This design was run with a modified .lib file in place of the original IHP SG13G2 PDK's. Gate delays, capacitances and power were changed (see the excerpt below), so these are not the results of the original IHP SG13G2. The PDK's .lef, .gds and wire RC files are unchanged.

$ cat src/rtl/button_control_unit.sv
// ---------------------------------------------------------------------------
// button_control_unit
//
// Front-panel controller. It synchronises and debounces NUM_BTN raw buttons
// and maps each button to a function through a per-mode table chosen by the
// slide switches. It emits one-cycle function pulses, with optional
// hold-to-repeat for functions flagged in REPEAT_MASK.
//
// Ports
//   clk         in   system clock (clk_100)
//   reset       in   asynchronous reset, active low (0 = in reset)
//   btn         in   [NUM_BTN-1:0]  raw asynchronous buttons
//   mode_sel    in   [MODE_W-1:0]   raw asynchronous mode switches
//   func_pulse  out  [NUM_FUNC-1:0] one-cycle press / repeat pulses
//   func_held   out  [NUM_FUNC-1:0] level, a button mapped to f is pressed
//   mode        out  [MODE_W-1:0]   mode currently applied to the map
//   any_held    out  high while any debounced button is pressed
// ---------------------------------------------------------------------------
module button_control_unit #(
   parameter int NUM_BTN  = 4,
   parameter int MODE_W   = 2,
   parameter int NUM_FUNC = 6,
   parameter int FUNC_W   = 3,
   parameter logic [(2**MODE_W)*NUM_BTN*FUNC_W-1:0] BTN_MAP = {
      3'd0, 3'd1, 3'd4, 3'd2,
      3'd7, 3'd7, 3'd7, 3'd7,
      3'd7, 3'd7, 3'd7, 3'd7,
      3'd0, 3'd1, 3'd2, 3'd3
   },
   parameter logic [NUM_FUNC-1:0] REPEAT_MASK = 6'b010100,
   parameter int DB_CYCLES     = 1_000_000,
   parameter int REPEAT_DELAY  = 50_000_000,
   parameter int REPEAT_PERIOD = 10_000_000
) (
   input  logic                clk,
   input  logic                reset,
   input  logic [NUM_BTN-1:0]  btn,
   input  logic [MODE_W-1:0]   mode_sel,
   output logic [NUM_FUNC-1:0] func_pulse,
   output logic [NUM_FUNC-1:0] func_held,
   output logic [MODE_W-1:0]   mode,
   output logic                any_held
);

   localparam int DB_W    = $clog2(DB_CYCLES + 1);
   localparam int REP_MAX = (REPEAT_DELAY > REPEAT_PERIOD) ? REPEAT_DELAY : REPEAT_PERIOD;
   localparam int REP_W   = $clog2(REP_MAX + 1);

   logic [NUM_BTN-1:0]  r_btnSync1;
   logic [NUM_BTN-1:0]  r_btnSync2;
   logic [NUM_BTN-1:0]  r_stable;
   logic [NUM_BTN-1:0]  r_stableDly;
   logic [NUM_BTN-1:0]  r_repActive;
   logic [NUM_BTN-1:0]  r_repFirst;
   logic [DB_W-1:0]     r_dbCnt  [NUM_BTN];
   logic [REP_W-1:0]    r_repCnt [NUM_BTN];
   logic [MODE_W-1:0]   r_modeSync1;
   logic [MODE_W-1:0]   r_modeSync2;
   logic [MODE_W-1:0]   r_mode;
   logic [NUM_FUNC-1:0] r_funcPulse;
   logic [NUM_FUNC-1:0] r_funcHeld;
   logic                r_anyHeld;

   logic [FUNC_W-1:0]   w_func [NUM_BTN];
   logic [NUM_BTN-1:0]  w_mapped;
   logic [NUM_BTN-1:0]  w_stableNext;
   logic [NUM_BTN-1:0]  w_rise;
   logic [NUM_BTN-1:0]  w_repHit;
   logic [NUM_BTN-1:0]  w_repFire;
   logic [NUM_FUNC-1:0] w_pulseNext;
   logic [NUM_FUNC-1:0] w_heldNext;

   // Per-button view of the current state. The map field is looked up with
   // the applied mode, which cannot change while a button is held, so a
   // held button keeps its function. w_stableNext is the debounced level
   // after this edge. The repeat logic uses it so that no repeat pulse is
   // issued on the edge where the button is being released. A rise of the
   // debounced level against its delayed copy is the press event.
   always_comb begin
      for (int b = 0; b < NUM_BTN; b++) begin
         w_func[b]       = BTN_MAP[(int'(r_mode) * NUM_BTN + b) * FUNC_W +: FUNC_W];
         w_mapped[b]     = int'(w_func[b]) < NUM_FUNC;
         w_stableNext[b] = ((r_btnSync2[b] != r_stable[b]) && (r_dbCnt[b] == DB_W'(DB_CYCLES)))
                           ? r_btnSync2[b] : r_stable[b];
         w_rise[b]       = r_stable[b] & ~r_stableDly[b];
         w_repHit[b]     = r_repFirst[b] ? (r_repCnt[b] == REP_W'(REPEAT_DELAY))
                                         : (r_repCnt[b] == REP_W'(REPEAT_PERIOD));
         w_repFire[b]    = r_repActive[b] & r_stable[b] & w_stableNext[b] & w_repHit[b];
      end
   end

   // Fold the per-button events onto the function outputs. Several buttons
   // hitting the same function in the same cycle collapse into one pulse,
   // and unmapped buttons contribute nothing at all. Repeat events only
   // count for functions that have auto-repeat enabled.
   always_comb begin
      w_pulseNext = '0;
      w_heldNext  = '0;
      for (int b = 0; b < NUM_BTN; b++) begin
         if (w_mapped[b]) begin
            if (w_rise[b] || (w_repFire[b] && REPEAT_MASK[w_func[b]])) begin
               w_pulseNext[w_func[b]] = 1'b1;
            end
            if (r_stable[b]) begin
               w_heldNext[w_func[b]] = 1'b1;
            end
         end
      end
   end

   // All state lives here. Buttons and switches go through two flops before
   // use. The debounce counter counts consecutive disagreeing samples. Once
   // it already holds DB_CYCLES and the sample still disagrees, the new
   // level is accepted and the counter restarts. The repeat counter starts
   // at 1 on the press edge, so it equals the target exactly on the edge
   // that must launch a repeat pulse. It then reloads to 1 and counts
   // towards the period. A new mode is only taken when no button is
   // debounced-pressed and any_held is low. Checking the debounced bits as
   // well stops a mode switch from slipping in during the single cycle
   // between a press being accepted and any_held rising.
   always_ff @(posedge clk or negedge reset) begin
      if (!reset) begin
         r_btnSync1  <= '0;
         r_btnSync2  <= '0;
         r_stable    <= '0;
         r_stableDly <= '0;
         r_repActive <= '0;
         r_repFirst  <= '0;
         r_modeSync1 <= '0;
         r_modeSync2 <= '0;
         r_mode      <= '0;
         r_funcPulse <= '0;
         r_funcHeld  <= '0;
         r_anyHeld   <= 1'b0;
         for (int b = 0; b < NUM_BTN; b++) begin
            r_dbCnt[b]  <= '0;
            r_repCnt[b] <= '0;
         end
      end else begin
         r_btnSync1  <= btn;
         r_btnSync2  <= r_btnSync1;
         r_modeSync1 <= mode_sel;
         r_modeSync2 <= r_modeSync1;
         r_stableDly <= r_stable;

         for (int b = 0; b < NUM_BTN; b++) begin
            if (r_btnSync2[b] == r_stable[b]) begin
               r_dbCnt[b] <= '0;
            end else if (r_dbCnt[b] == DB_W'(DB_CYCLES)) begin
               r_stable[b] <= r_btnSync2[b];
               r_dbCnt[b]  <= '0;
            end else begin
               r_dbCnt[b] <= r_dbCnt[b] + 1'b1;
            end

            if (!w_stableNext[b]) begin
               r_repActive[b] <= 1'b0;
               r_repFirst[b]  <= 1'b0;
               r_repCnt[b]    <= '0;
            end else if (w_rise[b]) begin
               r_repActive[b] <= 1'b1;
               r_repFirst[b]  <= 1'b1;
               r_repCnt[b]    <= REP_W'(1);
            end else if (r_repActive[b]) begin
               if (w_repHit[b]) begin
                  r_repFirst[b] <= 1'b0;
                  r_repCnt[b]   <= REP_W'(1);
               end else begin
                  r_repCnt[b] <= r_repCnt[b] + 1'b1;
               end
            end
         end

         r_funcPulse <= w_pulseNext;
         r_funcHeld  <= w_heldNext;
         r_anyHeld   <= |r_stable;

         if (!r_anyHeld && (r_stable == '0)) begin
            r_mode <= r_modeSync2;
         end
      end
   end

   assign func_pulse = r_funcPulse;
   assign func_held  = r_funcHeld;
   assign mode       = r_mode;
   assign any_held   = r_anyHeld;

endmodule
$ cat config.mk
export PLATFORM = ihp-sg13g2
export DESIGN_NAME = button_control_unit
export DESIGN_NICKNAME = d
export VERILOG_FILES = /design/src/rtl/button_control_unit.sv
export SDC_FILE = /design/constraint.sdc
export NUM_CORES = 1
export LEC_CHECK = 0
export BUFFER_PORTS_ARGS = -buffer_cell sg13g2_buf_4
export CAP_MARGIN = 20
export CORE_MARGIN = 24
export CORE_UTILIZATION = 65
export CTS_BUF_LIST = sg13g2_buf_8
export CTS_CLUSTER_SIZE = 7
export DETAILED_ROUTE_END_ITERATION = 10
export HOLD_SLACK_MARGIN = 0.02
export LIB_FILES = /design/modified/sg13g2_stdcell_typ_1p20V_25C.lib
export PLACE_DENSITY = 0.95
export SETUP_SLACK_MARGIN = 0.1
export SLEW_MARGIN = 30
export SYNTH_ARGS = -nofsm -noshare
export SYNTH_HDL_FRONTEND = slang
export SYNTH_SLANG_ARGS = --single-unit
$ cat constraint.sdc
create_clock -name clk -period 3.1 [get_ports clk]
set_clock_uncertainty 0.05 [all_clocks]
set_input_delay 0.62 -clock clk [delete_from_list [all_inputs] [get_ports clk]]
set_output_delay 0.62 -clock clk [all_outputs]
set_load 0.1 [all_outputs]
$ cat ihp-sg13g2_excerpts/config.mk
# Excerpt of ihp-sg13g2/config.mk
# A value set with ?= is a default, which the design's own settings replace.
export DONT_USE_CELLS += \
sg13g2_lgcp_1 \
sg13g2_sighold \
sg13g2_slgcp_1 \
sg13g2_dfrbp_2
export IO_PLACER_V ?= Metal2
export IO_PLACER_H ?= Metal3
export CORE_MARGIN ?= 17.5
export PLACE_DENSITY ?= 0.65
export MIN_ROUTING_LAYER    ?= Metal2
export MAX_ROUTING_LAYER    ?= Metal5
$ cat ihp-sg13g2_excerpts/tech.lef
# Excerpt of ihp-sg13g2/lef/sg13g2_tech.lef
LAYER Metal2
  TYPE ROUTING ;
  DIRECTION VERTICAL ;
  PITCH 0.48 ;
  WIDTH 0.20 ;
END Metal2
LAYER Metal3
  TYPE ROUTING ;
  DIRECTION HORIZONTAL ;
  PITCH 0.42 ;
  WIDTH 0.20 ;
END Metal3
LAYER Metal4
  TYPE ROUTING ;
  DIRECTION VERTICAL ;
  PITCH 0.48 ;
  WIDTH 0.20 ;
END Metal4
LAYER Metal5
  TYPE ROUTING ;
  DIRECTION HORIZONTAL ;
  PITCH 0.42 ;
  WIDTH 0.20 ;
END Metal5
# Excerpt of ihp-sg13g2/lef/sg13g2_stdcell.lef
SITE CoreSite
  CLASS CORE ;
  SIZE 0.48 BY 3.78 ;
END CoreSite
$ cat ihp-sg13g2_excerpts/setRC.tcl
# Excerpt of ihp-sg13g2/setRC.tcl
# kohm/um and pF/um, for estimates until the routed wires are extracted.
set_layer_rc -layer Metal2 -resistance 2.53519E-03 -capacitance 1.69121E-04
set_layer_rc -layer Metal3 -resistance 1.54329E-03 -capacitance 1.82832E-04
set_layer_rc -layer Metal4 -resistance 6.31424E-04 -capacitance 1.66454E-04
set_layer_rc -layer Metal5 -resistance 6.84051E-04 -capacitance 8.57431E-05
set_wire_rc -signal -resistance 2.07259E-03 -capacitance 1.73072E-04
set_wire_rc -clock -resistance 2.48603E-03 -capacitance 1.44812E-04
$ cat ihp-sg13g2_excerpts/modified/cells.lib
/* modified .lib (not the original values) */
/* An excerpt, not the whole library; the values are the modified ones that the flow read. Cells:
   for some kinds of gate, the type with the most total area after synthesis of the first run. It
   also covers part of the worst setup path after synthesis of the first run. Delay tables are given
   for some arcs of that path, cut to the rows and columns near its slews and loads. Where several
   tables fit an arc's edges, the slowest sets its delay; tables that set no delay on this path are
   left out. The other tables are samples, cut to their first index points. Everything else is left
   out. */
/* /design/modified/sg13g2_stdcell_typ_1p20V_25C.lib (modified) */
library (sg13g2_stdcell_typ_1p20V_25C) {
  delay_model : table_lookup;
  capacitive_load_unit (1,pf);
  leakage_power_unit : "1pW";
  time_unit : "1ns";
  voltage_unit : "1V";
  input_threshold_pct_fall : 50;
  input_threshold_pct_rise : 50;
  nom_voltage : 1.2;
  output_threshold_pct_fall : 50;
  output_threshold_pct_rise : 50;
  slew_lower_threshold_pct_fall : 20;
  slew_lower_threshold_pct_rise : 20;
  slew_upper_threshold_pct_fall : 80;
  slew_upper_threshold_pct_rise : 80;
  power_lut_template (POWER_7x7ds1) {
    variable_1 : input_transition_time;
    variable_2 : total_output_net_capacitance;
  }
  lu_table_template (TIMING_DELAY_7x7ds1) {
    variable_1 : input_net_transition;
    variable_2 : total_output_net_capacitance;
  }
  power_lut_template (passive_POWER_7x1ds1) {
    variable_1 : input_transition_time;
  }
  cell (sg13g2_a21oi_1) {
    area : 9.072;
    cell_leakage_power : 192.321;
    pin (Y) {
      direction : "output";
      function : "!((A1*A2)+B1)";
      timing () {
        related_pin : "B1";
        timing_sense : negative_unate;
        timing_type : combinational;
        when : "(A1 * !A2)";
        cell_rise (TIMING_DELAY_7x7ds1) {
          index_1 ("0.0186, 0.0966");
          index_2 ("0.001, 0.0234, 0.039");
          values ( \
            "0.0610675, 0.245477, 0.370475", \
            "0.0986344, 0.294104, 0.419444" \
          );
        }
      }
    }
    pin (A1) {
      direction : "input";
      capacitance : 0.00256183;
      rise_capacitance : 0.00253803;
      fall_capacitance : 0.00258563;
    }
    pin (A2) {
      direction : "input";
      capacitance : 0.00259207;
      rise_capacitance : 0.00263145;
      fall_capacitance : 0.00255269;
    }
    pin (B1) {
      direction : "input";
      capacitance : 0.00244655;
      rise_capacitance : 0.00250648;
      fall_capacitance : 0.00238662;
    }
  }
  cell (sg13g2_and2_1) {
    area : 9.072;
    cell_leakage_power : 206.415;
    pin (X) {
      direction : "output";
      function : "(A*B)";
      timing () {
        related_pin : "A";
        timing_sense : positive_unate;
        timing_type : combinational;
        cell_rise (TIMING_DELAY_7x7ds1) {
          index_1 ("0.0186, 0.0966, 0.174");
          index_2 ("0.001, 0.0234");
          values ( \
            "0.0656345, 0.133731", \
            "0.0975023, 0.166563", \
            "0.118415, 0.188293" \
          );
        }
      }
    }
    pin (A) {
      direction : "input";
      capacitance : 0.00249171;
      rise_capacitance : 0.00249348;
      fall_capacitance : 0.00248993;
    }
    pin (B) {
      direction : "input";
      capacitance : 0.0024854;
      rise_capacitance : 0.00253771;
      fall_capacitance : 0.00243309;
    }
  }
  cell (sg13g2_buf_1) {
    area : 7.2576;
    cell_leakage_power : 90.4599;
    pin (X) {
      direction : "output";
      function : "A";
      timing () {
        related_pin : "A";
        timing_sense : positive_unate;
        timing_type : combinational;
        cell_fall (TIMING_DELAY_7x7ds1) {
          index_1 ("0.0186, 0.0966");
          index_2 ("0.001, 0.0234, 0.039");
          values ( \
            "0.0532253, 0.10897, 0.144202", \
            "0.0863361, 0.143557, 0.178856" \
          );
        }
      }
    }
    pin (A) {
      direction : "input";
      capacitance : 0.00248973;
      rise_capacitance : 0.002522;
      fall_capacitance : 0.00245746;
    }
  }
  cell (sg13g2_dfrbpq_1) {
    area : 48.9888;
    cell_leakage_power : 837.246;
    pin (Q) {
      direction : "output";
      function : "IQ";
      timing () {
        related_pin : "CLK";
        timing_sense : non_unate;
        timing_type : rising_edge;
        cell_fall (TIMING_DELAY_7x7ds1) {
          index_1 ("0.0186, 0.0966");
          index_2 ("0.001, 0.0234, 0.039");
          values ( \
            "0.174342, 0.236303, 0.275416", \
            "0.21684, 0.278944, 0.318211" \
          );
        }
      }
    }
    pin (CLK) {
      direction : "input";
      capacitance : 0.00299125;
      rise_capacitance : 0.0032069;
      fall_capacitance : 0.00273967;
      internal_power () {
        rise_power (passive_POWER_7x1ds1) {
          index_1 ("0.0186, 0.0966");
          values ( \
            "0.0115991, 0.0111935" \
          );
        }
      }
    }
    pin (D) {
      direction : "input";
      capacitance : 0.00153319;
      rise_capacitance : 0.00152229;
      fall_capacitance : 0.0015441;
    }
    pin (RESET_B) {
      direction : "input";
      capacitance : 0.00549359;
      rise_capacitance : 0.00550432;
      fall_capacitance : 0.00548465;
    }
    ff (IQ,IQN) {
      clear : "RESET_B'";
      clocked_on : "CLK";
      next_state : "D";
    }
  }
  cell (sg13g2_inv_1) {
    area : 5.4432;
    cell_leakage_power : 105.215;
    pin (Y) {
      direction : "output";
      function : "!(A)";
      timing () {
        related_pin : "A";
        timing_sense : negative_unate;
        timing_type : combinational;
        cell_rise (TIMING_DELAY_7x7ds1) {
          index_1 ("0.0186, 0.0966");
          index_2 ("0.001, 0.0234, 0.039");
          values ( \
            "0.0345487, 0.142627, 0.21527", \
            "0.0669201, 0.213997, 0.289535" \
          );
        }
      }
    }
    pin (A) {
      direction : "input";
      capacitance : 0.0025807;
      rise_capacitance : 0.00262728;
      fall_capacitance : 0.00253414;
    }
  }
  cell (sg13g2_mux2_1) {
    area : 18.144;
    cell_leakage_power : 226.632;
    pin (X) {
      direction : "output";
      function : "(!S*A0)+(S*A1)";
      timing () {
        related_pin : "S";
        timing_sense : negative_unate;
        timing_type : combinational;
        when : "(A0 * !A1)";
        cell_fall (TIMING_DELAY_7x7ds1) {
          index_1 ("0.174, 0.3294");
          index_2 ("0.001, 0.0234");
          values ( \
            "0.206795, 0.277294", \
            "0.239447, 0.310046" \
          );
        }
      }
    }
    pin (A0) {
      direction : "input";
      capacitance : 0.00228005;
      rise_capacitance : 0.00231487;
      fall_capacitance : 0.00224523;
    }
    pin (A1) {
      direction : "input";
      capacitance : 0.00236538;
      rise_capacitance : 0.00240006;
      fall_capacitance : 0.0023307;
    }
    pin (S) {
      direction : "input";
      capacitance : 0.00414125;
      rise_capacitance : 0.0041792;
      fall_capacitance : 0.0041033;
    }
  }
  cell (sg13g2_nand4_1) {
    area : 10.8864;
    cell_leakage_power : 94.319;
    pin (Y) {
      direction : "output";
      function : "!(A*B*C*D)";
      timing () {
        related_pin : "A";
        timing_sense : negative_unate;
        timing_type : combinational;
        cell_rise (TIMING_DELAY_7x7ds1) {
          index_1 ("0.0186, 0.0966, 0.174");
          index_2 ("0.001, 0.0234");
          values ( \
            "0.0277995, 0.0925674", \
            "0.0535758, 0.136678", \
            "0.066373, 0.171854" \
          );
        }
      }
    }
    pin (A) {
      direction : "input";
      capacitance : 0.00324426;
      rise_capacitance : 0.00327979;
      fall_capacitance : 0.00320873;
    }
    pin (B) {
      direction : "input";
      capacitance : 0.00340168;
      rise_capacitance : 0.00351089;
      fall_capacitance : 0.00329247;
    }
    pin (C) {
      direction : "input";
      capacitance : 0.00342285;
      rise_capacitance : 0.00354641;
      fall_capacitance : 0.00329928;
    }
    pin (D) {
      direction : "input";
      capacitance : 0.00338925;
      rise_capacitance : 0.00352704;
      fall_capacitance : 0.00325148;
    }
  }
  cell (sg13g2_nor2_1) {
    area : 7.2576;
    cell_leakage_power : 111.947;
    pin (Y) {
      direction : "output";
      function : "!(A+B)";
      timing () {
        related_pin : "A";
        timing_sense : negative_unate;
        timing_type : combinational;
        cell_rise (TIMING_DELAY_7x7ds1) {
          index_1 ("0.0186, 0.0966");
          index_2 ("0.001, 0.0234");
          values ( \
            "0.0578881, 0.238625", \
            "0.0905426, 0.281575" \
          );
        }
      }
      internal_power () {
        related_pin : "B";
        rise_power (POWER_7x7ds1) {
          index_1 ("0.0186, 0.0966, 0.174");
          index_2 ("0.001, 0.0234");
          values ( \
            "0.00139557, 0.0016566", \
            "0.00134345, 0.00149835", \
            "0.00143972, 0.00148453" \
          );
        }
      }
    }
    pin (A) {
      direction : "input";
      capacitance : 0.00273661;
      rise_capacitance : 0.00271096;
      fall_capacitance : 0.00276226;
    }
    pin (B) {
      direction : "input";
      capacitance : 0.00262715;
      rise_capacitance : 0.00269349;
      fall_capacitance : 0.00256081;
    }
  }
  cell (sg13g2_o21ai_1) {
    area : 9.072;
    cell_leakage_power : 120.308;
    pin (Y) {
      direction : "output";
      function : "!((A1+A2)*B1)";
      timing () {
        related_pin : "A1";
        timing_sense : negative_unate;
        timing_type : combinational;
        cell_rise (TIMING_DELAY_7x7ds1) {
          index_1 ("0.0186, 0.0966");
          index_2 ("0.001, 0.0234");
          values ( \
            "0.108952, 0.364512", \
            "0.155418, 0.417332" \
          );
        }
      }
    }
    pin (A1) {
      direction : "input";
      capacitance : 0.0030344;
      rise_capacitance : 0.00311776;
      fall_capacitance : 0.00295103;
    }
    pin (A2) {
      direction : "input";
      capacitance : 0.00300654;
      rise_capacitance : 0.00317479;
      fall_capacitance : 0.00283829;
    }
    pin (B1) {
      direction : "input";
      capacitance : 0.00288867;
      rise_capacitance : 0.00296966;
      fall_capacitance : 0.00280768;
    }
  }
  cell (sg13g2_or4_1) {
    area : 14.5152;
    cell_leakage_power : 130.314;
    pin (X) {
      direction : "output";
      function : "(A+B+C+D)";
      timing () {
        related_pin : "B";
        timing_sense : positive_unate;
        timing_type : combinational;
        cell_fall (TIMING_DELAY_7x7ds1) {
          index_1 ("0.0186, 0.0966, 0.174");
          index_2 ("0.001, 0.0234");
          values ( \
            "0.253855, 0.375561", \
            "0.290991, 0.412917", \
            "0.31872, 0.4415" \
          );
        }
      }
    }
    pin (A) {
      direction : "input";
      capacitance : 0.00217379;
      rise_capacitance : 0.00218486;
      fall_capacitance : 0.00216273;
    }
    pin (B) {
      direction : "input";
      capacitance : 0.00209761;
      rise_capacitance : 0.00212709;
      fall_capacitance : 0.00206813;
    }
    pin (C) {
      direction : "input";
      capacitance : 0.00207009;
      rise_capacitance : 0.00211291;
      fall_capacitance : 0.00202727;
    }
    pin (D) {
      direction : "input";
      capacitance : 0.00200112;
      rise_capacitance : 0.00208872;
      fall_capacitance : 0.00191353;
    }
  }
  cell (sg13g2_tielo) {
    area : 7.2576;
    cell_leakage_power : 55.5341;
    pin (L_LO) {
      direction : "output";
      function : "0";
    }
  }
  cell (sg13g2_xnor2_1) {
    area : 14.5152;
    cell_leakage_power : 245.406;
    pin (Y) {
      direction : "output";
      function : "!(A^B)";
      timing () {
        related_pin : "A";
        timing_sense : non_unate;
        timing_type : combinational;
        cell_rise (TIMING_DELAY_7x7ds1) {
          index_1 ("0.0186, 0.0966");
          index_2 ("0.001, 0.0234");
          values ( \
            "0.0756106, 0.259117", \
            "0.113894, 0.30383" \
          );
        }
      }
      internal_power () {
        related_pin : "B";
        rise_power (POWER_7x7ds1) {
          index_1 ("0.0186, 0.0966, 0.174");
          index_2 ("0.001, 0.0234, 0.039");
          values ( \
            "0.00612509, 0.00609963, 0.00596067", \
            "0.00586545, 0.00598684, 0.00595734", \
            "0.00586975, 0.00599758, 0.00595523" \
          );
        }
      }
    }
    pin (A) {
      direction : "input";
      capacitance : 0.00455365;
      rise_capacitance : 0.00458053;
      fall_capacitance : 0.00452677;
    }
    pin (B) {
      direction : "input";
      capacitance : 0.00412153;
      rise_capacitance : 0.00413878;
      fall_capacitance : 0.00410428;
    }
  }
}
Results with the modified .lib:
# Word level (Yosys, flattened, before mapping)
# Memory sizes are Yosys's and may differ from the RTL's.
# Cells that the tools add are included.
# Widths: inputs -> output; s select.
# classes
add_sub_neg	11
mul	4
muxes	84
eq_ne	32
bitwise	30
order_cmp	12
shifts	4
n_reduce_logical	28
# ops
cell	n
$mux 26	16
$mux 20	8
$shiftx 48x8->3 const A	3
$add 26x1->26 const B	4
$eq 26x24->1 const B	4
$eq 26x26->1 const B	4
$mux 6	16
$add 20x1->20 const B	4
$eq 20x20->1 const B	4
$shiftx 48x7->3 const A	1
$mux 1	40
$or 6x6->6	6
$mul 5x2->7 const B	3
$and 1x1->1	16
$lt 3x4->1 const B	4
$reduce_and 2->1	8
$logic_and 1x1->1	13
$demux 1 s3	4
$ge 3x1->1 const B	4
$lt 3x3->1 const B	4
$ne 3x1->1 const B	4
$ne 3x2->1 const B	4
$add 4x2->5 const B	2
$ne 2x1->1 const B	4
9 further kinds	25
# totals
register_bits	227
inputBits	8
mem_bits_ro	32
memories	4
# mem_list
name	depth	word_bits	rd	rd_ports_with_merged_regs	write_ports	line_no	rtl
(name not given)	8	1	1	0	0	101	if (w_rise[b] || (w_repFire[b] && REPEAT_MASK[w_func[b]])) begin
(name not given)	8	1	1	0	0	101	
(name not given)	8	1	1	0	0	101	
(name not given)	8	1	1	0	0	101	

# Depth between registers and ports, before layout
# Gate-level depths: netlist of the first run.
# logic_depth
depth_word	18
ltp_mapped	9

# Worst setup path before layout of the first run
# Ideal clock, no wire load.
# synth_timing
path_kind	flip-flop to flip-flop
start	register r_dbCnt[63] in the netlist's numbering
end	register r_repCnt[100] in the netlist's numbering
setup_ns	0.147
synth_period_minus_slack_ns	1.898
path_buffers	3
t_arrival_ns	1.701
stages_incl_launch_ff	10
slack_ns	1.202
path_cell_list	dfrbpq_1 -> or4_1 -> or3_1 -> buf_1 -> nor2_1 -> mux2_1 -> or2_1 -> buf_1 -> buf_2 -> a21oi_1
# synth_via
elab_chain_cells	4
word_cells_on_any_way	5
classes_between	eq/ne (2); mux (2); reduce/logical (1)
# synth_rtl
element	line_no	rtl
start, declared	55	logic [DB_W-1:0] r_dbCnt [NUM_BTN];
start signal, assigned by index	153	r_dbCnt[b] <= r_dbCnt[b] + 1'b1;
$eq 20x20->1 (*)	83	w_stableNext[b] = ((r_btnSync2[b] != r_stable[b]) && (r_dbCnt[b] == DB_W'(DB_CYCLES)))
$logic_and 1x1->1 (*)	83	
$mux 1 (*)	84	? r_btnSync2[b] : r_stable[b];
$ne 3x2->1 (no line) or $mux 26 (tied branches)	--	
end signal, assigned by index	169	r_repCnt[b] <= r_repCnt[b] + 1'b1;
end, declared	56	logic [REP_W-1:0] r_repCnt [NUM_BTN];
# Mark *: on every way between the ends. The rest lies on a longest branch, timed or not.
# A chain may end at the register's enable or synchronous reset.

# Worst setup path in the final report of the first run
# layout_timing
start	register r_dbCnt[63] in the netlist's numbering
end	register r_repFirst[0]
# layout_via
elab_chain_cells	5
word_cells_on_any_way	7
classes_between	eq/ne (3); mux (2); reduce/logical (2)
# layout_rtl
element	line_no	rtl
$eq 20x20->1 (*)	83	
$logic_and 1x1->1 (*)	83	
$mux 1 (*)	84	
$ne 3x1->1 (no line) or $ne 3x2->1 (tied branches)	--	
$reduce_and 2->1 (no line)	--	
end signal, assigned	128	r_repFirst <= '0;
end signal, assigned by index	158	r_repFirst[b] <= 1'b0;
end signal, assigned by index	162	r_repFirst[b] <= 1'b1;
end, declared	54	logic [NUM_BTN-1:0] r_repFirst;
# Marked as above.

# The excerpt's cells in the synthesized netlist of the first run
# synth_cells_by_type
cell	n	area_um2
dfrbpq_1	169	8279.1
nor2_1	138	1001.5
xnor2_1	62	899.9
nand4_1	44	479.0
buf_1	46	333.8
and2_1	27	244.9
inv_1	45	244.9
a21oi_1	26	235.9
mux2_1	12	217.7
o21ai_1	18	163.3
or4_1	11	159.7
tielo	1	7.3
other types (20)	279	2991.9
all cells	878	15259.1

# Cell delays on the worst setup path before layout of the first run
# Ideal clock, no wire load.
# synth_launch
path_kind	flip-flop to flip-flop
launch_clk_at_ns	0.0000
# synth_path_arcs
cell	arc	edge_in_out	input_transition_ns	output_load_pF	arc_delay_ns	out_arrival_ns
dfrbpq_1	CLK -> Q	rise -> fall	0.0000	0.0164	0.2067	0.2067
or4_1	B -> X	fall -> fall	0.0662	0.0048	0.2973	0.5040
or3_1	B -> X	fall -> fall	0.0671	0.0025	0.2107	0.7148
buf_1	A -> X	fall -> fall	0.0462	0.0100	0.0875	0.8023
nor2_1	A -> Y	fall -> rise	0.0417	0.0191	0.2161	1.0183
mux2_1	S -> X	rise -> fall	0.2567	0.0071	0.2434	1.2618
or2_1	B -> X	fall -> fall	0.0528	0.0025	0.1460	1.4077
buf_1	A -> X	fall -> fall	0.0379	0.0152	0.0970	1.5047
buf_2	A -> X	fall -> fall	0.0568	0.0263	0.1143	1.6190
a21oi_1	B1 -> Y	fall -> rise	0.0536	0.0015	0.0824	1.7014
# synth_path_end
t_arrival_ns	1.7014
required_ns	2.9033
slack_ns	1.2019

Results with the modified .lib:
==> results of run 1 <==
-- synthesized netlist by cell type, drive strengths merged, types with 3 or more instances --
cell    instances
nand3b          8
nand2          51
or2             8
nor2b          13
or3             8
xnor2          62
nor4           30
a21o            7
a21oi          27
nand3          43
and2           27
nand4          44
dfrbpq        169
nand2b          9
and4           13
and3            3
inv            45
nor3           30
xor2           48
buf            50
or4            11
nor2          138
mux2           12
o21ai          18
-- report_power, final --
group / switching [mW] / internal, mW
clock: 0.684 / 1.31
combinational: 0.0613 / 0.0223
sequential: 0.0144 / 3.12
total: 0.760 / 4.45
-- flip-flops by register name, indices dropped and copies added (netlist names) --
register     cells
any_held         1
func_held        5
func_pulse       5
mode             2
r_btnSync1       4
r_btnSync2       4
r_dbCnt         80
r_modeSync1      2
r_modeSync2      2
r_repActive      2
r_repCnt        52
r_repFirst       2
r_stable         4
r_stableDly      4
-- logic make-up (layout without fill, tap and decap cells) --
family          Yosys count  count (layout)  synth area share [%]
mux                      12              12                 1.427
flops                   169             169                 54.26
buf+inv                  95             165                 4.126
compound gates           55              55                 3.555
simple gates            436             436                 26.12
xor+xnor                110             110                 10.46
other cells               1               2               0.04756
-- metal layers --
metal | share of wire [%] | global-route usage, % | vias to the layer above
Metal1 | - | - | 3238
Metal2 | 55 | 21.64 | 2834
Metal3 | 40 | 11.94 | 243
Metal4 | 5.6 | 0.4878 | 2
Metal5 | 0.012 | 0 | -
-- worst max path at each step --
stage / end / from / cells past startpoint / slack (ps)
2_1_floorplan: r_repCnt[100] / r_dbCnt[63] / 9 / 1200
3_3_place_gp: r_repFirst[0] / r_dbCnt[63] / 7 / 940
3_5_place_dp: r_repFirst[0] / r_dbCnt[63] / 7 / 800
4_1_cts: r_repFirst[0] / r_dbCnt[62] / 7 / 790
5_1_grt: r_repFirst[0] / r_dbCnt[63] / 7 / 580
6_report: r_repFirst[0] / r_dbCnt[63] / 7 / 760
-- through the flow --
stage | cell area (um^2) | utilization (%) | std cells | power (mW)
after global routing | 16680 | 73.90 | 949 | 5.333
after CTS | 16680 | 73.90 | 949 | 5.228
after detailed placement | 15480 | 68.56 | 891 | 3.240
after floorplan | 15270 | - | 879 | 3.187
final | 16680 | 73.90 | 949 | 5.212
after global placement | 15480 | 68.56 | 891 | 3.237
-- worst max-delay path: stages, from the launching register on --
cell and delay [ps]:
sg13g2_dfrbpq_1 240, sg13g2_or4_1 320, sg13g2_or3_1 270, sg13g2_nor2_1 310, sg13g2_mux2_1 310, sg13g2_or2_1 290, sg13g2_buf_1 180, sg13g2_o21ai_1 190
-- cell type report --
class	instances	area, um^2	area share (%)
Clock buffer	49	1156	6.928
Inverter	45	244.9	1.468
Timing Repair Buffer	62	595.1	3.568
Tie cell	2	14.52	0.08701
Multi-Input combinational cell	613	6343	38.02
Clock inverter	9	48.99	0.2937
Sequential cell	169	8279	49.63
-- cells in the final DEF (no fill, tap or decap), types with 29 or more instances in the layout --
cell | netlist | final
sg13g2_buf_1 | 46 | 42
sg13g2_buf_8 | 1 | 49
sg13g2_dfrbpq_1 | 169 | 169
sg13g2_inv_1 | 45 | 54
sg13g2_nand2_1 | 51 | 51
sg13g2_nand3_1 | 43 | 43
sg13g2_nand4_1 | 44 | 44
sg13g2_nor2_1 | 138 | 138
sg13g2_nor3_1 | 29 | 29
sg13g2_xnor2_1 | 62 | 62
sg13g2_xor2_1 | 48 | 48
==> impl_results.html, run 1 <==
<table>
<tr><th>Metric</th><th>Value</th></tr>
<tr><th colspan="2">Status</th></tr>
<tr><td>Run status</td><td>finished with violations</td></tr>
<tr><td>Violations in the final reports</td><td>fanout limit</td></tr>
<tr><th colspan="2">Global route</th></tr>
<tr><td>Number of global-route vias before repair</td><td>6274</td></tr>
<tr><td>Maximum number of pins on one net before global-route repair</td><td>17</td></tr>
<tr><td>Global-route wire length before repair</td><td>39410 um</td></tr>
<tr><td>Number of antenna violations at the first check in global routing</td><td>0</td></tr>
<tr><td>Global route overflow</td><td>0</td></tr>
<tr><td>Global router's overall resource usage</td><td>8.232%</td></tr>
<tr><th colspan="2">Drt</th></tr>
<tr><td>Routed length on Metal3</td><td>9555 um</td></tr>
<tr><td>Number of optimization iterations in the first detailed-route pass</td><td>5</td></tr>
<tr><td>Via count</td><td>6317</td></tr>
<tr><td>Number of remaining DRC errors</td><td>0</td></tr>
<tr><td>Post-DRT Antenna Nets</td><td>0</td></tr>
<tr><td>Post-Route WL</td><td>24150 um</td></tr>
<tr><td>Routed wire length per instance</td><td>25.45 um</td></tr>
<tr><td>1st-iter DRT viols</td><td>428</td></tr>
<tr><td>Routed length on Metal2</td><td>13230 um</td></tr>
<tr><td>Metal4 layer wire length in the routed design</td><td>1358 um</td></tr>
<tr><td>Vias per Instance</td><td>6.656</td></tr>
<tr><th colspan="2">STA</th></tr>
<tr><td>Number of setup violations in the final report</td><td>0</td></tr>
<tr><td>Clock period minus final worst setup slack</td><td>2342 ps</td></tr>
<tr><td>Setup ws final</td><td>758.1 ps</td></tr>
<tr><td>Relative slew slack</td><td>81.59%</td></tr>
<tr><td>Accumulated negative setup slack</td><td>0 ps</td></tr>
<tr><td>Achievable frequency</td><td>427.0 MHz</td></tr>
<tr><td>Number of max-fanout violations in the final report</td><td>1</td></tr>
<tr><td>Part of the cycle the worst path needs</td><td>75.55%</td></tr>
<tr><td>Final Max Tran Viols</td><td>0</td></tr>
<tr><td>Measured slew at the worst slew-check pin</td><td>461.7 ps</td></tr>
<tr><td>Hold Slack</td><td>168.5 ps</td></tr>
<tr><td>RSZ-0062 raised after global routing</td><td>false</td></tr>
<tr><td>Number of failing hold endpoints at the final stage</td><td>0</td></tr>
<tr><th colspan="2">Clock network</th></tr>
<tr><td>Gates resized, CTS repair</td><td>0</td></tr>
<tr><td>Total clock buffers created by CTS</td><td>49</td></tr>
<tr><td>Total setup buffers inserted after CTS</td><td>0</td></tr>
<tr><td>Clock Root Buffer</td><td>sg13g2_buf_8</td></tr>
<tr><td>CTS tree</td><td>done</td></tr>
<tr><td>TritonCTS sink count</td><td>169</td></tr>
<tr><td>Hold buffers post-CTS</td><td>0</td></tr>
<tr><td>Clock Latency Late Sink</td><td>320 ps</td></tr>
<tr><td>Clk slew on worst S/H paths</td><td>30 ps</td></tr>
<tr><td>Clk buf depth</td><td>3</td></tr>
<tr><td>Deepest level of the CTS H-tree</td><td>5</td></tr>
<tr><th colspan="2">Floorplanning</th></tr>
<tr><td>Die span in y</td><td>201.2 um</td></tr>
<tr><td>Overall die width</td><td>201.2 um</td></tr>
<tr><td># IOs</td><td>23</td></tr>
<tr><td>Initial Utilization</td><td>67.60%</td></tr>
<tr><td>Total die area</td><td>40490 um^2</td></tr>
<tr><td>Core area</td><td>22570 um^2</td></tr>
<tr><td>Number of placement rows</td><td>39</td></tr>
<tr><td>Taps Inserted</td><td>0</td></tr>
<tr><th colspan="2">Yosys</th></tr>
<tr><td>Top_reg_cell synth</td><td>sg13g2_dfrbpq_1</td></tr>
<tr><td>Top cell type by total area after synthesis</td><td>sg13g2_dfrbpq_1</td></tr>
<tr><td>Synthesized area per cell</td><td>17.38 um^2</td></tr>
<tr><td>Flop and latch count out of synthesis</td><td>169</td></tr>
<tr><td>Sequential area share after synthesis</td><td>54.26%</td></tr>
<tr><td>Post-synthesis cell count</td><td>878</td></tr>
<tr><td>Synth warnings</td><td>1</td></tr>
<tr><td>Netlist area before placement</td><td>15260 um^2</td></tr>
<tr><td>Fraction of post-synthesis cell area in the top cell type by area</td><td>54.26%</td></tr>
<tr><td>Number of distinct library cells after synthesis</td><td>32</td></tr>
<tr><td>Cells taking the most area after synthesis</td><td>sg13g2_dfrbpq_1 54%, sg13g2_nor2_1 6.6%, sg13g2_xnor2_1 5.9%</td></tr>
<tr><th colspan="2">Setup path</th></tr>
<tr><td>Critical Path End Type</td><td>flip-flop</td></tr>
<tr><td>Crit path DAT</td><td>2430 ps</td></tr>
<tr><td>R2R depth</td><td>7</td></tr>
<tr><td>Internal reg-to-reg setup slack</td><td>760 ps</td></tr>
<tr><td>Worst Path Max Fanout</td><td>8</td></tr>
<tr><td>Kind of critical path</td><td>reg2reg</td></tr>
<tr><td>Startpoint class of the critical path</td><td>flip-flop</td></tr>
<tr><td>Terminus of the critical flop-to-flop path</td><td>r_repFirst[0]</td></tr>
<tr><td>Required time of the critical path</td><td>3190 ps</td></tr>
<tr><td>Worst flop-to-flop path startpoint</td><td>r_dbCnt[63]</td></tr>
<tr><th colspan="2">Place</th></tr>
<tr><td>Port Buffers</td><td>20</td></tr>
<tr><td>DP Worst Slack</td><td>796.3 ps</td></tr>
<tr><td>Final HPWL from detailed placement</td><td>16610 um</td></tr>
<tr><td>Final weighted congestion in routability-driven placement</td><td>0.4686</td></tr>
<tr><th colspan="2">Hold path</th></tr>
<tr><td>Hold Path Cell Cnt</td><td>0</td></tr>
<tr><td>Worst hold endpoint</td><td>r_btnSync2[2]</td></tr>
<tr><td>Min-delay src</td><td>r_btnSync1[2]</td></tr>
<tr><td>Path class of the lowest-slack min-delay path</td><td>reg2reg</td></tr>
<tr><th colspan="2">Finish</th></tr>
<tr><td>Inserted Diodes</td><td>0</td></tr>
<tr><td>Fraction of final layout cells sized beyond drive strength 1</td><td>7.798%</td></tr>
<tr><td>Nets</td><td>950</td></tr>
<tr><td>Filler Cell Count</td><td>906</td></tr>
<tr><td>Synthesis-to-layout area growth</td><td>9.322%</td></tr>
<tr><th colspan="2">Run</th></tr>
<tr><td>Max-cap violations</td><td>0</td></tr>
<tr><th colspan="2">Pwr</th></tr>
<tr><td>Power density over the cells</td><td>312.5 nW/um^2</td></tr>
<tr><td>Peak VDD IR</td><td>3.171 mV</td></tr>
<tr><td>Lkg Pwr</td><td>525.5 nW</td></tr>
</table>
(Power assumes the default switching activity.)
==> inputs of run 2 (changes only) <==
--- a/config.mk
+++ b/config.mk
@@ -8,7 +8,7 @@
 export BUFFER_PORTS_ARGS = -buffer_cell sg13g2_buf_4
 export CAP_MARGIN = 20
 export CORE_MARGIN = 24
-export CORE_UTILIZATION = 65
+export CORE_UTILIZATION = 62
 export CTS_BUF_LIST = sg13g2_buf_8
 export CTS_CLUSTER_SIZE = 7
 export DETAILED_ROUTE_END_ITERATION = 10
==> constraint.sdc (replaced) <==
create_clock -name clk -period 2.2 [get_ports clk]
set_clock_uncertainty 0.05 [all_clocks]
set_input_delay 0.44 -clock clk [delete_from_list [all_inputs] [get_ports clk]]
set_output_delay 0.44 -clock clk [all_outputs]
set_load 0.1 [all_outputs]
Results with the modified .lib:
==> impl_results.html, run 2 (same netlist as run 1, synthesis figures left out) <==
<table>
<tr><th>Metric</th><th>Value</th></tr>
<tr><th colspan="2">Status</th></tr>
<tr><td>Run status</td><td>finished with violations</td></tr>
<tr><td>Violations in the final reports</td><td>fanout limit</td></tr>
<tr><th colspan="2">Setup path</th></tr>
<tr><td>WP buf/inv</td><td>1 (unchanged)</td></tr>
<tr><td>Startpoint class of the critical path</td><td>flip-flop</td></tr>
<tr><td>Kind of critical path</td><td>reg2reg</td></tr>
<tr><td>Critical Path End Type</td><td>flip-flop</td></tr>
<tr><td>Internal reg-to-reg setup slack</td><td>120 ps (-640 ps)</td></tr>
<tr><td>Worst Path Max Fanout</td><td>6 (-2)</td></tr>
<tr><td>Delay-heaviest family, CP</td><td>simple AND/OR/NAND/NOR gates</td></tr>
<tr><td>Worst flop-to-flop path startpoint</td><td>r_dbCnt[40]</td></tr>
<tr><td>Required time of the critical path</td><td>2280 ps (-910 ps)</td></tr>
<tr><td>CP max-delay cell</td><td>sg13g2_nor4_2</td></tr>
<tr><td>Crit path DAT</td><td>2160 ps (-270 ps)</td></tr>
<tr><td>Peak per-stage delay on the critical path</td><td>310 ps (about the same)</td></tr>
<tr><td>Crit path cell chain</td><td>and4_1 &gt; nand4_1 &gt; nor4_2 &gt; buf_1 &gt; nand4_1 &gt; xor2_1 &gt; nor2_1</td></tr>
<tr><td>Terminus of the critical flop-to-flop path</td><td>r_dbCnt[57]</td></tr>
<tr><td>Number of cells on the critical path</td><td>7 (unchanged)</td></tr>
<tr><td>R2R depth</td><td>7 (unchanged)</td></tr>
<tr><td>Most frequent cell on the critical path</td><td>sg13g2_nand4_1</td></tr>
<tr><th colspan="2">Drt</th></tr>
<tr><td>Routed wire length per instance</td><td>27.12 um (+6.6%)</td></tr>
<tr><td>Post-DRT Antenna Nets</td><td>0 (unchanged)</td></tr>
<tr><td>Vias per Instance</td><td>6.902 (+3.7%)</td></tr>
<tr><td>Post-Route WL</td><td>26280 um (+8.8%)</td></tr>
<tr><td>Via count</td><td>6688 (+5.9%)</td></tr>
<tr><td>1st-iter DRT viols</td><td>554 (+29%)</td></tr>
<tr><td>Number of remaining DRC errors</td><td>0 (unchanged)</td></tr>
<tr><td>Number of optimization iterations in the first detailed-route pass</td><td>4 (-1)</td></tr>
<tr><th colspan="2">Finish</th></tr>
<tr><td>Most flops, register</td><td>r_dbCnt</td></tr>
<tr><td>Commonest cells after routing, fill and taps aside</td><td>169 x sg13g2_dfrbpq_1, 138 x sg13g2_nor2_1, 62 x sg13g2_xnor2_1</td></tr>
<tr><td>Nets</td><td>970 (+2.1%)</td></tr>
<tr><td>Most common cell after layout, fill and taps aside</td><td>sg13g2_dfrbpq_1</td></tr>
<tr><td>Filler Cell Count</td><td>947 (+4.5%)</td></tr>
<tr><td>Fraction of final layout cells sized beyond drive strength 1</td><td>8.978% (+1.2 points)</td></tr>
<tr><td>Area of the multi-input gates</td><td>6396 um^2 (+0.83%)</td></tr>
<tr><td>Inserted Diodes</td><td>0 (unchanged)</td></tr>
<tr><td>Largest registers ranked by flip-flop count</td><td>r_dbCnt (80), r_repCnt (52)</td></tr>
<tr><td>Post-route non-filler standard cell count</td><td>969 (+2.1%)</td></tr>
<tr><td>Number of flip-flops under the largest register name</td><td>80 (unchanged)</td></tr>
<tr><td>Synthesis-to-layout area growth</td><td>10.69%</td></tr>
<tr><td>Reg area</td><td>8279 um^2 (unchanged)</td></tr>
<tr><th colspan="2">STA</th></tr>
<tr><td>RSZ-0062 raised after global routing</td><td>false</td></tr>
<tr><td>Number of max-fanout violations in the final report</td><td>1 (unchanged)</td></tr>
<tr><td>Measured slew at the worst slew-check pin</td><td>429.0 ps (-32.66 ps)</td></tr>
<tr><td>Clock period minus final worst setup slack</td><td>2082 ps (-260.1 ps)</td></tr>
<tr><td>Number of failing hold endpoints at the final stage</td><td>0 (unchanged)</td></tr>
<tr><td>Achievable frequency</td><td>480.3 MHz (+12%)</td></tr>
<tr><td>Hold Slack</td><td>163.7 ps (-4.818 ps)</td></tr>
<tr><td>Relative slew slack</td><td>82.89% (+1.3 points)</td></tr>
<tr><td>Part of the cycle the worst path needs</td><td>94.63% (+19 points)</td></tr>
<tr><td>Accumulated negative setup slack</td><td>0 ps (unchanged)</td></tr>
<tr><td>Number of setup violations in the final report</td><td>0 (unchanged)</td></tr>
<tr><td>Final Max Tran Viols</td><td>0 (unchanged)</td></tr>
<tr><th colspan="2">Pwr</th></tr>
<tr><td>Lkg Pwr</td><td>584.8 nW (+11%)</td></tr>
<tr><td>Power density over the cells</td><td>434.5 nW/um^2 (+39%)</td></tr>
<tr><td>Switching power summed over all nets</td><td>1.064 mW (+40%)</td></tr>
<tr><td>Clock network fraction of design power</td><td>38.2% (about the same)</td></tr>
<tr><td>Peak VDD IR</td><td>5.948 mV (+88%)</td></tr>
<tr><td>Internal Power</td><td>6.275 mW (+41%)</td></tr>
<tr><td>Switching share of power</td><td>14.49% (-0.081 points)</td></tr>
<tr><td>Share of power burned in combinational logic</td><td>1.7% (about the same)</td></tr>
<tr><td>Sequential share of power</td><td>60.1% (about the same)</td></tr>
<tr><th colspan="2">Place</th></tr>
<tr><td>Final HPWL from detailed placement</td><td>17180 um (+3.4%)</td></tr>
<tr><td>Port Buffers</td><td>20 (unchanged)</td></tr>
<tr><td>Inst Count DP</td><td>906 (+1.7%)</td></tr>
<tr><td>Final weighted congestion in routability-driven placement</td><td>0.4727 (+0.87%)</td></tr>
<tr><th colspan="2">Clock network</th></tr>
<tr><td>Clock Latency Late Sink</td><td>320 ps (about the same)</td></tr>
<tr><td>Total clock buffers created by CTS</td><td>49 (unchanged)</td></tr>
<tr><td>Clk slew on worst S/H paths</td><td>30 ps (about the same)</td></tr>
<tr><td>Clock Root Buffer</td><td>sg13g2_buf_8</td></tr>
<tr><td>CTS tree</td><td>done</td></tr>
<tr><td>Deepest level of the CTS H-tree</td><td>5 (unchanged)</td></tr>
<tr><td>Clk buf depth</td><td>3 (unchanged)</td></tr>
<tr><td>TritonCTS sink count</td><td>169 (unchanged)</td></tr>
<tr><td>Hold buffers post-CTS</td><td>0 (unchanged)</td></tr>
<tr><th colspan="2">Global route</th></tr>
<tr><td>Global-route wire length before repair</td><td>41440 um (+5.1%)</td></tr>
<tr><td>Global route overflow</td><td>0 (unchanged)</td></tr>
<tr><td>Number of antenna violations at the first check in global routing</td><td>0 (unchanged)</td></tr>
<tr><td>Global router's overall resource usage</td><td>8.232% (about the same)</td></tr>
<tr><td>Number of global-route vias before repair</td><td>6436 (+2.6%)</td></tr>
<tr><td>Maximum number of pins on one net before global-route repair</td><td>17 (unchanged)</td></tr>
<tr><th colspan="2">Floorplanning</th></tr>
<tr><td>Initial Utilization</td><td>64.49% (-3.1 points)</td></tr>
<tr><td>Die span in y</td><td>204.9 um (+1.8%)</td></tr>
<tr><td>Core area</td><td>23660 um^2 (+4.8%)</td></tr>
<tr><td>Number of placement rows</td><td>40 (+2.6%)</td></tr>
<tr><td># IOs</td><td>23 (unchanged)</td></tr>
<tr><td>Overall die width</td><td>204.9 um (+1.8%)</td></tr>
<tr><td>Total die area</td><td>41980 um^2 (+3.7%)</td></tr>
<tr><td>Taps Inserted</td><td>0 (unchanged)</td></tr>
<tr><th colspan="2">Hold path</th></tr>
<tr><td>Worst hold endpoint</td><td>r_btnSync2[3]</td></tr>
<tr><td>Path class of the lowest-slack min-delay path</td><td>reg2reg</td></tr>
<tr><td>Min-delay src</td><td>r_btnSync1[3]</td></tr>
<tr><td>Hold Path Cell Cnt</td><td>0 (unchanged)</td></tr>
<tr><th colspan="2">Run</th></tr>
<tr><td>Max-cap violations</td><td>0 (unchanged)</td></tr>
</table>
-- run 2: cell type report --
cell class	instances	share of cell area [%]
flip-flops and latches	169	49.02
multi-input cells	613	37.87
clock buffers	49	6.843
repair buffers	82	4.447
inverters	45	1.450
clock inverters	9	0.2900
tie cells	2	0.08594
-- run 2: stage by stage --
stage	util [%]	instance area [um^2]	power (mW)	setup WS (ps)
detailed placement	65.89	15590	4.567	103.7
CTS	71.09	16820	7.346	118.2
global route	71.39	16890	7.502	40.86
floorplan	-	15270	4.491	301.9
finish	71.39	16890	7.339	118.2
global placement	65.89	15590	4.561	179.3
-- run 2: power groups by stage --
stage	Combinational [mW]	Sequential [mW]	Clock, mW
2_1_floorplan	0.0397	4.45	0
3_3_place_gp	0.114	4.45	0
3_5_place_dp	0.117	4.45	0
4_1_cts	0.120	4.41	2.81
5_1_grt	0.132	4.41	2.96
6_report	0.122	4.41	2.80
-- run 2: worst max path at each step --
stage	start	to	slack (ps)
after global routing	r_dbCnt[40]	r_dbCnt[57]	40
after detailed placement	r_repCnt[60]	r_repCnt[76]	100
final	r_dbCnt[40]	r_dbCnt[57]	120
after CTS	r_dbCnt[55]	r_repCnt[77]	120
after global placement	r_repCnt[60]	r_repCnt[77]	180
after floorplan	r_dbCnt[63]	r_repCnt[100]	300
-- run 2: per-layer routing --
layer	global-route usage (%)	vias to the layer above	wire length (um)
Metal1	-	3273	-
Metal2	21.92	3077	13860
Metal3	11.87	334	10430
Metal4	0.2833	4	1967
Metal5	0	-	24
-- run 2: worst register-to-register path, stage by stage, from the launching register on --
cell and delay [ps]:
sg13g2_dfrbpq_1 270, sg13g2_and4_1 270, sg13g2_nand4_1 300, sg13g2_nor4_2 310
sg13g2_buf_1 180, sg13g2_nand4_1 140, sg13g2_xor2_1 190, sg13g2_nor2_1 170
-- run 2: timing repair --
| action | in CTS | in global routing |
|---|---|---|
| pin swaps | 2 | 2 |
| resized for setup | 0 | 7 |
| endpoints found under the setup margin | 3 | 21 |
| setup buffers | 3 | 2 |
